File: config.mk
export PLATFORM = ihp-sg13g2
export DESIGN_NAME = async_req_master
export DESIGN_NICKNAME = d
export VERILOG_FILES = /design/src/rtl/karin_hs_pkg.sv /design/src/rtl/karin_sync_bit.sv /design/src/rtl/async_req_master.sv
export SDC_FILE = /design/constraint.sdc
export NUM_CORES = 1
export LEC_CHECK = 0
export BUFFER_PORTS_ARGS = -buffer_cell sg13g2_buf_2
export CORE_MARGIN = 35
export CORE_UTILIZATION = 40
export DETAILED_ROUTE_END_ITERATION = 12
export PLACE_DENSITY = 0.61
export SETUP_SLACK_MARGIN = 0.2
export SLEW_MARGIN = 20
export SYNTH_ARGS = -nofsm -noshare
export SYNTH_HDL_FRONTEND = slang
export SYNTH_SLANG_ARGS = --single-unit
File: constraint.sdc
create_clock -name clk -period 2.9 [get_ports clk]
set_input_delay 0.145 -clock clk [delete_from_list [all_inputs] [get_ports clk]]
set_output_delay 0.145 -clock clk [all_outputs]
set_load 0.02 [all_outputs]
File: src/rtl/karin_hs_pkg.sv
// Shared types and defaults for the Karin 2-phase req/fin bridges.
package karin_hs_pkg;

    localparam int unsigned KARIN_WIDTH       = 32;
    localparam int unsigned KARIN_SYNC_STAGES = 2;

    typedef enum logic [2:0] {
        StIdle,
        StSetup,
        StWaitFin,
        StSettle,
        StDone,
        StAbandon
    } karin_state_e;

endpackage

File: src/rtl/karin_sync_bit.sv
// Multi-flop synchroniser for a single asynchronous bit, synchronously reset to 0.
module karin_sync_bit #(
    parameter int unsigned STAGES = 2
) (
    input  logic clk,
    input  logic rst_n,
    input  logic d_i,
    output logic q_o
);

    logic [STAGES-1:0] sync_q;
    logic [STAGES-1:0] sync_d;

    always_comb begin
        sync_d = {sync_q[STAGES-2:0], d_i};
    end

    always_ff @(posedge clk) begin
        if (!rst_n) begin
            sync_q <= '0;
        end else begin
            sync_q <= sync_d;
        end
    end

    assign q_o = sync_q[STAGES-1];

endmodule

File: src/rtl/async_req_master.sv
// Clocked initiator for the Karin 2-phase bundled-data handshake: launches an operand
// toward a self-timed block, waits for fin, and returns the captured result.
module async_req_master
    import karin_hs_pkg::*;
#(
    parameter int unsigned WIDTH       = KARIN_WIDTH,
    parameter int unsigned SYNC_STAGES = KARIN_SYNC_STAGES,
    parameter int unsigned SETUP_CYC   = 2,
    parameter int unsigned SETTLE_CYC  = 1,
    parameter int unsigned TIMEOUT     = 65535,
    parameter int unsigned CNT_W       = 16
) (
    input  logic             clk,
    input  logic             rst_n,
    input  logic             in_valid,
    output logic             in_ready,
    input  logic [WIDTH-1:0] in_n,
    output logic             out_valid,
    input  logic             out_ready,
    output logic [WIDTH-1:0] out_result,
    output logic             out_timeout,
    output logic             busy,
    output logic             req_o,
    input  logic             fin_i,
    output logic [WIDTH-1:0] n_o,
    input  logic [WIDTH-1:0] result_i
);

    localparam logic [CNT_W-1:0] SetupLast   = CNT_W'((SETUP_CYC == 0) ? 0 : SETUP_CYC - 1);
    localparam logic [CNT_W-1:0] SettleLast  = CNT_W'(SETTLE_CYC);
    localparam logic [CNT_W-1:0] TimeoutLast = CNT_W'((TIMEOUT == 0) ? 0 : TIMEOUT - 1);
    localparam bit               TimeoutEn   = (TIMEOUT != 0);

    karin_state_e         state_q, state_d;
    logic [CNT_W-1:0]     cnt_q, cnt_d, cnt_inc;
    logic                 req_q, req_d;
    logic [WIDTH-1:0]     n_q, n_d;
    logic                 out_valid_q, out_valid_d;
    logic [WIDTH-1:0]     out_result_q, out_result_d;
    logic                 out_timeout_q, out_timeout_d;
    logic [SYNC_STAGES-1:0] flush_q, flush_d;
    logic                 fin_s;
    logic                 phase_match;
    logic                 flush_done;
    logic                 in_ready_w;

    karin_sync_bit #(
        .STAGES(SYNC_STAGES)
    ) u_fin_sync (
        .clk  (clk),
        .rst_n(rst_n),
        .d_i  (fin_i),
        .q_o  (fin_s)
    );

    // The synchroniser holds 0 through reset; block acceptance until it carries real fin_i.
    assign flush_d     = {flush_q[SYNC_STAGES-2:0], 1'b1};
    assign flush_done  = flush_q[SYNC_STAGES-1];
    assign phase_match = (fin_s == req_q);
    assign in_ready_w  = (state_q == StIdle) && phase_match && flush_done;
    assign cnt_inc     = (cnt_q == {CNT_W{1'b1}}) ? cnt_q : cnt_q + CNT_W'(1);

    always_comb begin
        state_d       = state_q;
        cnt_d         = cnt_q;
        req_d         = req_q;
        n_d           = n_q;
        out_valid_d   = out_valid_q;
        out_result_d  = out_result_q;
        out_timeout_d = out_timeout_q;

        unique case (state_q)
            StIdle: begin
                if (in_valid && in_ready_w) begin
                    n_d     = in_n;
                    cnt_d   = '0;
                    state_d = StSetup;
                end
            end
            StSetup: begin
                if (cnt_q == SetupLast) begin
                    req_d   = ~req_q;
                    cnt_d   = '0;
                    state_d = StWaitFin;
                end else begin
                    cnt_d = cnt_inc;
                end
            end
            StWaitFin: begin
                if (phase_match) begin
                    cnt_d   = '0;
                    state_d = StSettle;
                end else if (TimeoutEn && (cnt_q == TimeoutLast)) begin
                    out_result_d  = '0;
                    out_timeout_d = 1'b1;
                    out_valid_d   = 1'b1;
                    state_d       = StAbandon;
                end else begin
                    cnt_d = cnt_inc;
                end
            end
            StSettle: begin
                if (cnt_q == SettleLast) begin
                    out_result_d  = result_i;
                    out_timeout_d = 1'b0;
                    out_valid_d   = 1'b1;
                    state_d       = StDone;
                end else begin
                    cnt_d = cnt_inc;
                end
            end
            StDone: begin
                if (out_ready) begin
                    out_valid_d = 1'b0;
                    state_d     = StIdle;
                end
            end
            StAbandon: begin
                if (out_valid_q && out_ready) begin
                    out_valid_d = 1'b0;
                end
                // Leave only once the late fin arrived and the timeout report is gone.
                if (phase_match && !out_valid_d) begin
                    state_d = StIdle;
                end
            end
            default: begin
                state_d = StIdle;
            end
        endcase
    end

    always_ff @(posedge clk) begin
        if (!rst_n) begin
            state_q       <= StIdle;
            cnt_q         <= '0;
            req_q         <= 1'b0;
            n_q           <= '0;
            out_valid_q   <= 1'b0;
            out_result_q  <= '0;
            out_timeout_q <= 1'b0;
            flush_q       <= '0;
        end else begin
            state_q       <= state_d;
            cnt_q         <= cnt_d;
            req_q         <= req_d;
            n_q           <= n_d;
            out_valid_q   <= out_valid_d;
            out_result_q  <= out_result_d;
            out_timeout_q <= out_timeout_d;
            flush_q       <= flush_d;
        end
    end

    assign in_ready    = in_ready_w;
    assign out_valid   = out_valid_q;
    assign out_result  = out_result_q;
    assign out_timeout = out_timeout_q;
    assign busy        = (state_q != StIdle);
    assign req_o       = req_q;
    assign n_o         = n_q;

endmodule

==> results of run 1 <==
kinds of logic after synthesis:
family	after synthesis	synth area share (%)
simple gates	153	17.4
flops	90	57.8
compound gates	87	11.5
buf+inv	38	4.85
mux	32	7.61
xor+xnor	4	0.761
other cells	1	0.0951
flip-flops by register name, summed over array words and instances (netlist names):
signal             flops
cnt_q                 16
flush_q                2
req_o                  1
u_fin_sync.sync_q      2
n_o                   32
out_timeout            1
out_valid              1
out_result            32
state_q                3
cells in the mapped netlist, types with 7 or more instances:
library cell | count | area share, %
sg13g2_dfrbpq_1 | 90 | 58
sg13g2_nor2_1 | 47 | 4.5
sg13g2_and2_1 | 44 | 5.2
sg13g2_a22oi_1 | 33 | 4.7
sg13g2_a21oi_1 | 32 | 3.8
sg13g2_mux2_1 | 32 | 7.6
sg13g2_o21ai_1 | 16 | 1.9
sg13g2_buf_1 | 15 | 1.4
sg13g2_nor3_1 | 15 | 1.8
sg13g2_nand2_1 | 11 | 1.0
sg13g2_inv_1 | 9 | 0.64
sg13g2_nand3_1 | 8 | 0.95
sg13g2_nand4_1 | 7 | 1.0
repair_timing:
action / CTS / global route
endpoints found under the setup margin: 0 / 0
hold buffers: 26 / 1
hold endpoints to repair: 26 / 1
layer usage:
layer	share of wire [%]	track usage, %	vias up
Metal3	38	8.37	59
Metal1	-	-	1954
Metal2	60	15.5	1624
Metal5	0	0	-
Metal4	1.8	0	0
metrics by stage:
| stage | cell area, µm² | instances | hold WS, ps | setup slack [ps] | total power [mW] |
|---|---|---|---|---|---|
| 3_3_place_gp | 9450 | 636 | 254 | 1130 | 1.97 |
| 2_1_floorplan | 8280 | 494 | 177 | 1530 | 1.90 |
| 3_5_place_dp | 9450 | 636 | 253 | 1090 | 1.97 |
| 5_1_grt | 10300 | 686 | 0.0112 | 906 | 2.81 |
| 6_report | 10300 | 686 | 15.6 | 1060 | 2.71 |
| 4_1_cts | 10300 | 685 | 2.28 | 1080 | 2.73 |
critical path: cells and delay by family, from the launching register on:
family / cells / cell delay [ps]
buffers and inverters: 3 / 440
DFF: 1 / 250
AOI/OAI and AO/OA: 2 / 270
and+or+nand+nor: 4 / 770
power breakdown:
group          internal (mW)  total [mW]  switching (mW)
Clock                  0.422       0.730           0.308
Combinational          0.117       0.256           0.139
Sequential              1.71        1.73          0.0136
Total                   2.25        2.71           0.460
area by class of cell:
class | instances | area (µm²)
clock buffers | 17 | 392
clock inverters | 6 | 32.7
fillers | 1017 | 7910
inverters | 9 | 49.0
multi-input cells | 276 | 2840
flip-flops and latches | 90 | 4410
tie cells | 90 | 653
repair buffers | 198 | 1930
final timing paths:
check / startpoint / endpoint / slack [ps] / depth (start not counted)
setup reg to reg: cnt_q[11] / out_result[14] / 1060 / 9
setup / recovery: cnt_q[11] / out_result[14] / 1060 / 9
hold reg to reg: flush_q[0] / flush_q[1] / 260 / 1
hold / removal: result_i[26] / out_result[26] / 20 / 3
==> results.txt, run 1 <==
----------------------------------------------------
[Timing]
  Unrepaired setup endpoints after global routing ... false
  Count of pins over their slew limit ... 0
  Final period util ... 63.5%
  Worst slew pin tran ... 310 ps
  Count of endpoints failing hold in the final timing report ... 0
  Final setup viols ... 0
  Worst relative slew slack ... 87.6%
  Min Tclk post-route ... 1840 ps
  Post-Route Setup TNS ... 0 ps
  Worst clock skew on the final layout ... 9.50 ps
  Highest Clock Rate ... 543 MHz
  Number of max-fanout violations in the final report ... 1

[Drt]
  Post-detailed-route via-to-cell ratio ... 5.30
  DRT Pass-1 Iters ... 4
  Count of unresolved DRC violations after routing ... 0
  Detailed-route via count ... 3,637
  Metal3 layer wire length in the routed design ... 7200 µm
  Number of routed nets with antenna violations ... 0
  Metal4 layer wire length in the routed design ... 345 µm
  Number of violations reported at the end of detailed-routing iteration 0 ... 212
  Metal2 wire length ... 11,200 µm
  Post-DR wirelength/cell ... 27.3 µm
  Final wirelength ... 18,700 µm

[Setup path]
  Largest stage delay on the critical path ... 260 ps
  Crit path launch type ... flip-flop
  Most Frequent Cell on Critical Path ... sg13g2_buf_1
  Crit path required time ... 3110 ps
  Cells along the critical path ... nand4_1, or3_1, or4_1, a21o_1, buf_1, buf_1, buf_1, a22oi_1, nor2_1
  Category of the critical setup timing path ... flip-flop to flip-flop
  Arrival time at the worst endpoint ... 2060 ps
  Worst path slowest cell ... sg13g2_or3_1
  Critical Path Sink Type ... flip-flop
  Critical Path Fanout Max ... 8

[Synthesis]
  Synth cell types ... 29
  Dominant register cell in the synthesized netlist ... sg13g2_dfrbpq_1
  Synthesized cell area ... 0.00763 mm²
  Number of synthesis warnings ... 1
  Flip-flop and latch count after synthesis ... 90
  Mapped Cells ... 405
  Post-Syn Area per Cell ... 18.8 µm²
  Sequential cell area fraction in the yosys report ... 57.8%

[Floorplanning]
  Die outline area ... 0.0433 mm²
  Well-Tap Cells ... 0
  Boundary pin count ... 138
  Starting density of the core ... 41.9%
  Die X-Extent ... 208 µm
  Die height ... 208 µm
  Core outline area ... 0.0182 mm²
  Core Rows ... 35

[CTS]
  Clock root buffer master ... sg13g2_buf_4
  Skew-Pair Late Insertion Delay ... 340 ps
  Number of buffers inserted during clock tree synthesis ... 17
  Post CTS Setup Buffer Count ... 0
  Maximum buffer depth of the clock tree ... 2
  Clock Sinks ... 90
  Clock tree from TritonCTS ... done
  Deepest level of the CTS H-tree ... 4
  Clock transition time at the flip-flop clock pins of the worst setup and hold paths ... 30 ps
  Post_cts resized ... 0

[Finish]
  Area growth from synthesis to layout ... 35.1%
  Top library cells by usage in the layout, fill and taps aside ... sg13g2_buf_2 (137), sg13g2_dfrbpq_1 (90), sg13g2_tiehi (90), sg13g2_nor2_1 (47), sg13g2_and2_1 (44)
  Leading cell type in the layout, fill and taps excluded ... sg13g2_buf_2
  Share of cells above drive strength 1 ... 22.6%
  Final design utilization ... 56.6%
  ANT cells ... 0
  Final #Nets ... 751

[GRT]
  Total global routing overflow ... 0
  Global-route wire length before repair ... 27,500 µm
  Pin count of the biggest net entering global routing ... 17
  Antenna violations before repair ... 0
  Vias in the first global route ... 3,855
  Total routing resource utilization after global routing ... 5.78%

[Status]
  Outcome ... complete, but fails checks
  Violations in the final reports ... max-fanout violations

[Flow run]
  Number of max-cap violations ... 0

[Placed design]
  Last weighted congestion value of the routability-driven placer ... 0.563
  Count of input and output buffers ... 137
  Half-perimeter wire length after placement ... 15,000 µm

[Worst hold path]
  Tightest Hold Check Type ... input port to flip-flop

[Power and ir drop]
  Power per standard cell area ... 263 mW/mm²
  Standby leakage power ... 548 nW
  Max VDD drop ... 5.75 mV

----------------------------------------------------
Note: power is estimated with default switching activity, not from simulation.
==> run 2, diff against run 1 <==
- PLACE_DENSITY: 0.61 -> 0.64
- clock period: 2.9 -> 1.6 ns (I/O delays scaled with it)
==> run 2 against run 1 <==
- the run still ends with max-fanout violations unresolved
- register-to-register slack lost 880 ps
- critical path depth shrank 2
- worst hold slack gained 5.5 ps
- clock-buffer cell count is the same
- first-iteration DRC count grew 20%
- clock skew shrank 6.0 ps
- via count grew 10%
- clock power grew 79%
- sequential power grew 80%
- critical path type unchanged
- critical endpoint is now cnt_q[13]
- largest power group unchanged
==> results.txt, run 2 (synthesis results as in run 1) <==
----------------------------------------------------
[Drt]
  Metal2 wire length ... 12,300 µm
  Detailed-route via count ... 4,014
  Number of violations reported at the end of detailed-routing iteration 0 ... 254
  Final wirelength ... 20,300 µm
  DRT Pass-1 Iters ... 4
  Post-detailed-route via-to-cell ratio ... 5.32
  Metal3 layer wire length in the routed design ... 7430 µm
  Metal4 layer wire length in the routed design ... 557 µm
  Count of unresolved DRC violations after routing ... 0
  Number of routed nets with antenna violations ... 0
  Post-DR wirelength/cell ... 26.9 µm

[Power and ir drop]
  Power per standard cell area ... 442 mW/mm²
  Clock share of power ... 26.0%
  Max VDD drop ... 4.86 mV
  P_int ... 4.18 mW
  Switching Power ... 0.867 mW
  Switching part of the total ... 17.2%
  Standby leakage power ... 515 nW
  Fraction of power consumed by combinational cells ... 12.0%
  Portion of total power attributed to sequential cells ... 61.9%

[Floorplanning]
  Core outline area ... 0.0182 mm²
  Boundary pin count ... 138
  Die outline area ... 0.0433 mm²
  Starting density of the core ... 41.9%
  Well-Tap Cells ... 0
  Core Rows ... 35
  Die X-Extent ... 208 µm
  Die height ... 208 µm

[Timing]
  Worst clock skew on the final layout ... 3.46 ps
  Minimum hold slack ... 21.1 ps
  Number of max-fanout violations in the final report ... 1
  Worst slew pin tran ... 228 ps
  Final period util ... 88.9%
  Min Tclk post-route ... 1420 ps
  Unrepaired setup endpoints after global routing ... true
  Post-Route Setup TNS ... 0 ps
  Count of pins over their slew limit ... 0
  Highest Clock Rate ... 703 MHz
  Count of endpoints failing hold in the final timing report ... 0
  Worst relative slew slack ... 90.9%
  Final setup viols ... 0

[Worst hold path]
  Tightest Hold Check Type ... input port to flip-flop
  Beginning of the worst hold path ... in_n[9]

[Setup path]
  Setup slack of the most critical reg-to-reg path ... 180 ps
  Category of the critical setup timing path ... flip-flop to flip-flop
  Worst path slowest cell ... sg13g2_or4_1
  Timing startpoint of the critical path ... cnt_q[7]
  Critical Path Fanout Max ... 7
  Largest stage delay on the critical path ... 220 ps
  Startpoint of the worst-slack reg-to-reg timing path ... cnt_q[7]
  Arrival time at the worst endpoint ... 1610 ps
  Cells along the critical path ... or4_1, nor4_2, buf_1, nand4_1, and2_2, buf_8, a221oi_1
  Crit path required time ... 1790 ps
  Crit path launch type ... flip-flop
  Critical Path Sink Type ... flip-flop

[Finish]
  Area growth from synthesis to layout ... 49.5%
  ANT cells ... 0
  Final design utilization ... 62.6%
  Final #Nets ... 820
  Top library cells by usage in the layout, fill and taps aside ... sg13g2_buf_2 (149), sg13g2_tiehi (90), sg13g2_dfrbpq_1 (82), sg13g2_buf_1 (54), sg13g2_dlygate4sd3_1 (52)
  Leading cell type in the layout, fill and taps excluded ... sg13g2_buf_2
  Share of cells above drive strength 1 ... 27.7%

[CTS]
  Skew-Pair Late Insertion Delay ... 330 ps
  Clock Sinks ... 90
  Maximum buffer depth of the clock tree ... 2
  Deepest level of the CTS H-tree ... 4
  Clock root buffer master ... sg13g2_buf_4
  Number of buffers inserted during clock tree synthesis ... 17
  Clock tree from TritonCTS ... done
  Clock transition time at the flip-flop clock pins of the worst setup and hold paths ... 30 ps

[GRT]
  Global-route wire length before repair ... 28,800 µm
  Vias in the first global route ... 4,011
  Total routing resource utilization after global routing ... 5.98%
  Total global routing overflow ... 0
  Pin count of the biggest net entering global routing ... 17
  Antenna violations before repair ... 0

[Status]
  Outcome ... complete, but fails checks
  Violations in the final reports ... max-fanout violations

[Flow run]
  Number of max-cap violations ... 0

[Placed design]
  Last weighted congestion value of the routability-driven placer ... 0.560
  Count of input and output buffers ... 137
  Half-perimeter wire length after placement ... 15,400 µm

----------------------------------------------------
==> run 2: final timing paths <==
check / endpoint / cells past startpoint
worst max-delay path: cnt_q[13] / 7
worst min-delay path: n_o[9] / 3
worst max register to register: cnt_q[13] / 7
worst min register to register: flush_q[1] / 1
==> run 2: final cells by class <==
cell class,count,area (µm²)
inverters,9,49.0
fillers,894,6820
flip-flops and latches,90,4420
clock inverters,6,32.7
tie cells,90,653
clock buffers,17,392
multi-input cells,276,2980
repair buffers,267,2880
==> run 2: per-stage QoR <==
| step | cell area [µm²] | worst slack, ps | power [mW] | instances |
|---|---|---|---|---|
| after CTS | 10900 | 204 | 5.00 | 730 |
| after floorplan | 8280 | 230 | 3.44 | 494 |
| after global placement | 9600 | 76.3 | 3.59 | 652 |
| after global routing | 11400 | 111 | 5.22 | 755 |
| final | 11400 | 178 | 5.04 | 755 |
| after detailed placement | 9600 | 103 | 3.60 | 652 |
==> run 2: critical path, delay by kind of cell, from the launching register on <==
family	cells	cell delay [ps]
DFF	1	200
buffers and inverters	2	220
and+or+nand+nor	4	750
AOI/OAI and AO/OA	1	120
==> run 2: per-layer routing <==
| layer | up-vias | track usage (%) | part of all wire [%] |
|---|---|---|---|
| Metal1 | 2096 | - | - |
| Metal2 | 1788 | 16.4 | 60 |
| Metal3 | 125 | 8.36 | 37 |
| Metal4 | 5 | 0 | 2.7 |
| Metal5 | - | 0 | 0.26 |
==> run 2: power by group through the flow <==
stage / Combinational [mW] / Sequential [mW] / Clock (mW)
6_report: 0.608 / 3.12 / 1.31
5_1_grt: 0.658 / 3.13 / 1.44
3_5_place_dp: 0.441 / 3.16 / 0
3_3_place_gp: 0.437 / 3.15 / 0
4_1_cts: 0.523 / 3.12 / 1.36
2_1_floorplan: 0.267 / 3.17 / 0
==> run 2: repair_timing <==
action,in CTS,in global routing
setup buffers,9,19
setup endpoints to repair,43,65
pin swaps,5,46
resized for setup,9,54
hold buffers,46,6
endpoints found under the hold margin,47,6
==> run 3, diff against run 2 <==
- CORE_UTILIZATION: 40 -> 47
- PLACE_DENSITY: 0.64 -> 0.74
==> run 3 against run 2 <==
- the flow still finishes with violations (max-fanout violations)
- clock skew increased by 2.4 ps
- power increased by 0.41%
- utilization increased by 12 points
- clock-buffer cell count unchanged
- setup slack got worse by 36 ps
- first-iteration DRC count increased by 19%
- wire length increased by 5.1%
- worst hold slack improved by 7.7 ps
- maximum frequency decreased by 2.5%
- non-clock buffer count decreased by 4
- register-to-register slack got worse by 40 ps
- largest power group unchanged
==> results.txt, run 3 (synthesis results as in run 1) <==
----------------------------------------------------
[Status]
  Outcome ... complete, but fails checks
  Violations in the final reports ... max-fanout violations

[Floorplanning]
  Core Rows ... 32
  Die height ... 197 µm
  Die outline area ... 0.0390 mm²
  Boundary pin count ... 138
  Core outline area ... 0.0154 mm²
  Well-Tap Cells ... 0
  Die X-Extent ... 197 µm
  Starting density of the core ... 49.6%

[Placed design]
  Last weighted congestion value of the routability-driven placer ... 0.562
  Half-perimeter wire length after placement ... 15,700 µm
  Dpl cells ... 648
  Count of input and output buffers ... 137

[GRT]
  Metal2 Use GR ... 18.4%
  Layer with the highest usage after global routing ... Metal2
  Total routing resource utilization after global routing ... 6.69%
  Antenna violations before repair ... 0
  Pin count of the biggest net entering global routing ... 17
  GR Layer Usage Metal4 ... 0%
  Total global routing overflow ... 0
  Vias in the first global route ... 3,960
  Metal3 usage ... 9.29%
  Global-route wire length before repair ... 29,200 µm

[Timing]
  Worst relative slew slack ... 87.2%
  Post-Route Setup TNS ... 0 ps
  Worst slew pin tran ... 321 ps
  Count of endpoints failing hold in the final timing report ... 0
  Worst clock skew on the final layout ... 5.85 ps
  Count of pins over their slew limit ... 0
  Number of max-fanout violations in the final report ... 1
  Unrepaired setup endpoints after global routing ... true
  Final period util ... 91.1%
  Min Tclk post-route ... 1460 ps
  Minimum hold slack ... 28.8 ps
  Final setup viols ... 0
  Highest Clock Rate ... 686 MHz

[Drt]
  Count of unresolved DRC violations after routing ... 0
  Number of violations reported at the end of detailed-routing iteration 0 ... 301
  DRT Pass-1 Iters ... 7
  Post-DR wirelength/cell ... 28.5 µm
  Number of routed nets with antenna violations ... 0
  Post-detailed-route via-to-cell ratio ... 5.39
  Final wirelength ... 21,400 µm
  Detailed-route via count ... 4,048

[Setup path]
  Critical Path Fanout Max ... 8
  Cell depth of the worst flop-to-flop path ... 9
  Critical Path Sink Type ... flip-flop
  Crit path required time ... 1800 ps
  Critical register-to-register path endpoint ... out_result[16]
  Worst path slowest cell ... sg13g2_or4_1
  Largest stage delay on the critical path ... 230 ps
  Timing startpoint of the critical path ... cnt_q[9]
  Crit path launch type ... flip-flop
  Setup slack of the most critical reg-to-reg path ... 140 ps
  Category of the critical setup timing path ... flip-flop to flip-flop
  End point of the critical path ... out_result[16]
  Arrival time at the worst endpoint ... 1660 ps
  Startpoint of the worst-slack reg-to-reg timing path ... cnt_q[9]
  Cells along the critical path ... or4_1, nor4_2, nand3_1, buf_2, nor2_2, buf_8, buf_4, a22oi_1, nor2_1

[Finish]
  ANT cells ... 0
  Leading cell type in the layout, fill and taps excluded ... sg13g2_buf_2
  Number of fillers in the final layout ... 617
  Share of cells above drive strength 1 ... 28.0%
  Final design utilization ... 75.1%
  Top library cells by usage in the layout, fill and taps aside ... sg13g2_buf_2 (140), sg13g2_tiehi (90), sg13g2_dfrbpq_1 (85), sg13g2_dlygate4sd3_1 (60), sg13g2_nor2_1 (47)
  Finished Layout Cells ... 751
  Final #Nets ... 816
  Area growth from synthesis to layout ... 51.4%

[CTS]
  Deepest level of the CTS H-tree ... 4
  Clock tree from TritonCTS ... done
  Maximum buffer depth of the clock tree ... 2
  Number of buffers inserted during clock tree synthesis ... 17
  Clock root buffer master ... sg13g2_buf_4
  Skew-Pair Late Insertion Delay ... 330 ps
  Clock transition time at the flip-flop clock pins of the worst setup and hold paths ... 30 ps
  Clock Sinks ... 90

[Power and ir drop]
  Fraction of power consumed by combinational cells ... 12.4%
  Power per standard cell area ... 439 mW/mm²
  Portion of total power attributed to sequential cells ... 61.7%
  Switching Power ... 0.880 mW
  Clock share of power ... 25.8%
  Switching part of the total ... 17.4%
  P_int ... 4.18 mW
  Max VDD drop ... 6.31 mV
  Standby leakage power ... 341 nW
  Total Power Consumption ... 5.06 mW

[Worst hold path]
  Tightest Hold Check Type ... input port to flip-flop

[Flow run]
  Number of max-cap violations ... 0

----------------------------------------------------
==> run 3: changes by cell type in the layout (fill, tap and decap cells not counted), moves of 3 or more <==
cell,previous run,this run
sg13g2_buf_4,3,7
sg13g2_buf_1,54,45
sg13g2_a21oi_1,27,18
sg13g2_nor3_1,7,10
sg13g2_buf_2,149,140
sg13g2_a21oi_2,5,14
sg13g2_dlygate4sd3_1,52,60
sg13g2_dfrbpq_1,82,85
sg13g2_dfrbpq_2,8,5
sg13g2_nor3_2,8,5
==> run 3: layout make-up <==
class,instances,area [µm²],share of cell area [%]
Clock buffer,17,392,3.39
Inverter,9,49.0,0.424
Timing Repair Buffer,263,3010,26.1
Multi-Input combinational cell,276,2990,25.9
Tie cell,90,653,5.66
Clock inverter,6,32.7,0.283
Sequential cell,90,4420,38.2
==> run 3: what timing repair did <==
| item | CTS | global route |
|---|---|---|
| pin swaps | 5 | 37 |
| resized for setup | 11 | 57 |
| setup endpoints to repair | 51 | 66 |
| setup buffers | 8 | 12 |
| hold buffers | 40 | 20 |
| endpoints found under the hold margin | 43 | 20 |
==> run 3: per-layer routing <==
| metal | wire [µm] | part of all wire [%] |
|---|---|---|
| Metal4 | 609 | 2.8 |
| Metal5 | 0 | 0 |
| Metal2 | 13100 | 61 |
| Metal3 | 7690 | 36 |
==> run 3: how the worst min path moves through the flow <==
stage                         from  slack [ps]          to  cells past startpoint
after floorplan              rst_n         110  flush_q[0]                      0
after global placement       rst_n         220  flush_q[0]                      1
after detailed placement     rst_n         230  flush_q[0]                      1
after CTS                 in_n[27]         0.4     n_o[27]                      3
after global routing       in_n[6]           5      n_o[6]                      3
final                     in_n[29]          30     n_o[29]                      3
==> run 3: worst max-delay path, delay by kind of cell, from the launching register on <==
kind / cells / cell delay [ps]
AOI/OAI and AO/OA: 1 / 100
buffers and inverters: 3 / 350
DFF: 1 / 200
and+or+nand+nor: 5 / 690
==> run 3: power groups by stage <==
stage                     logic (mW)  clock network, mW  registers, mW
after global routing           0.673               1.42           3.13
final                          0.629               1.31           3.13
after floorplan                0.267                  0           3.17
after CTS                      0.504               1.35           3.12
after detailed placement       0.432                  0           3.16
after global placement         0.424                  0           3.16
==> run 3: metrics by stage <==
stage,setup slack [ps],area (µm²)
floorplan,230,8280
global placement,55.2,9570
detailed placement,8.67,9570
CTS,186,10700
global route,77.7,11600
finish,142,11600
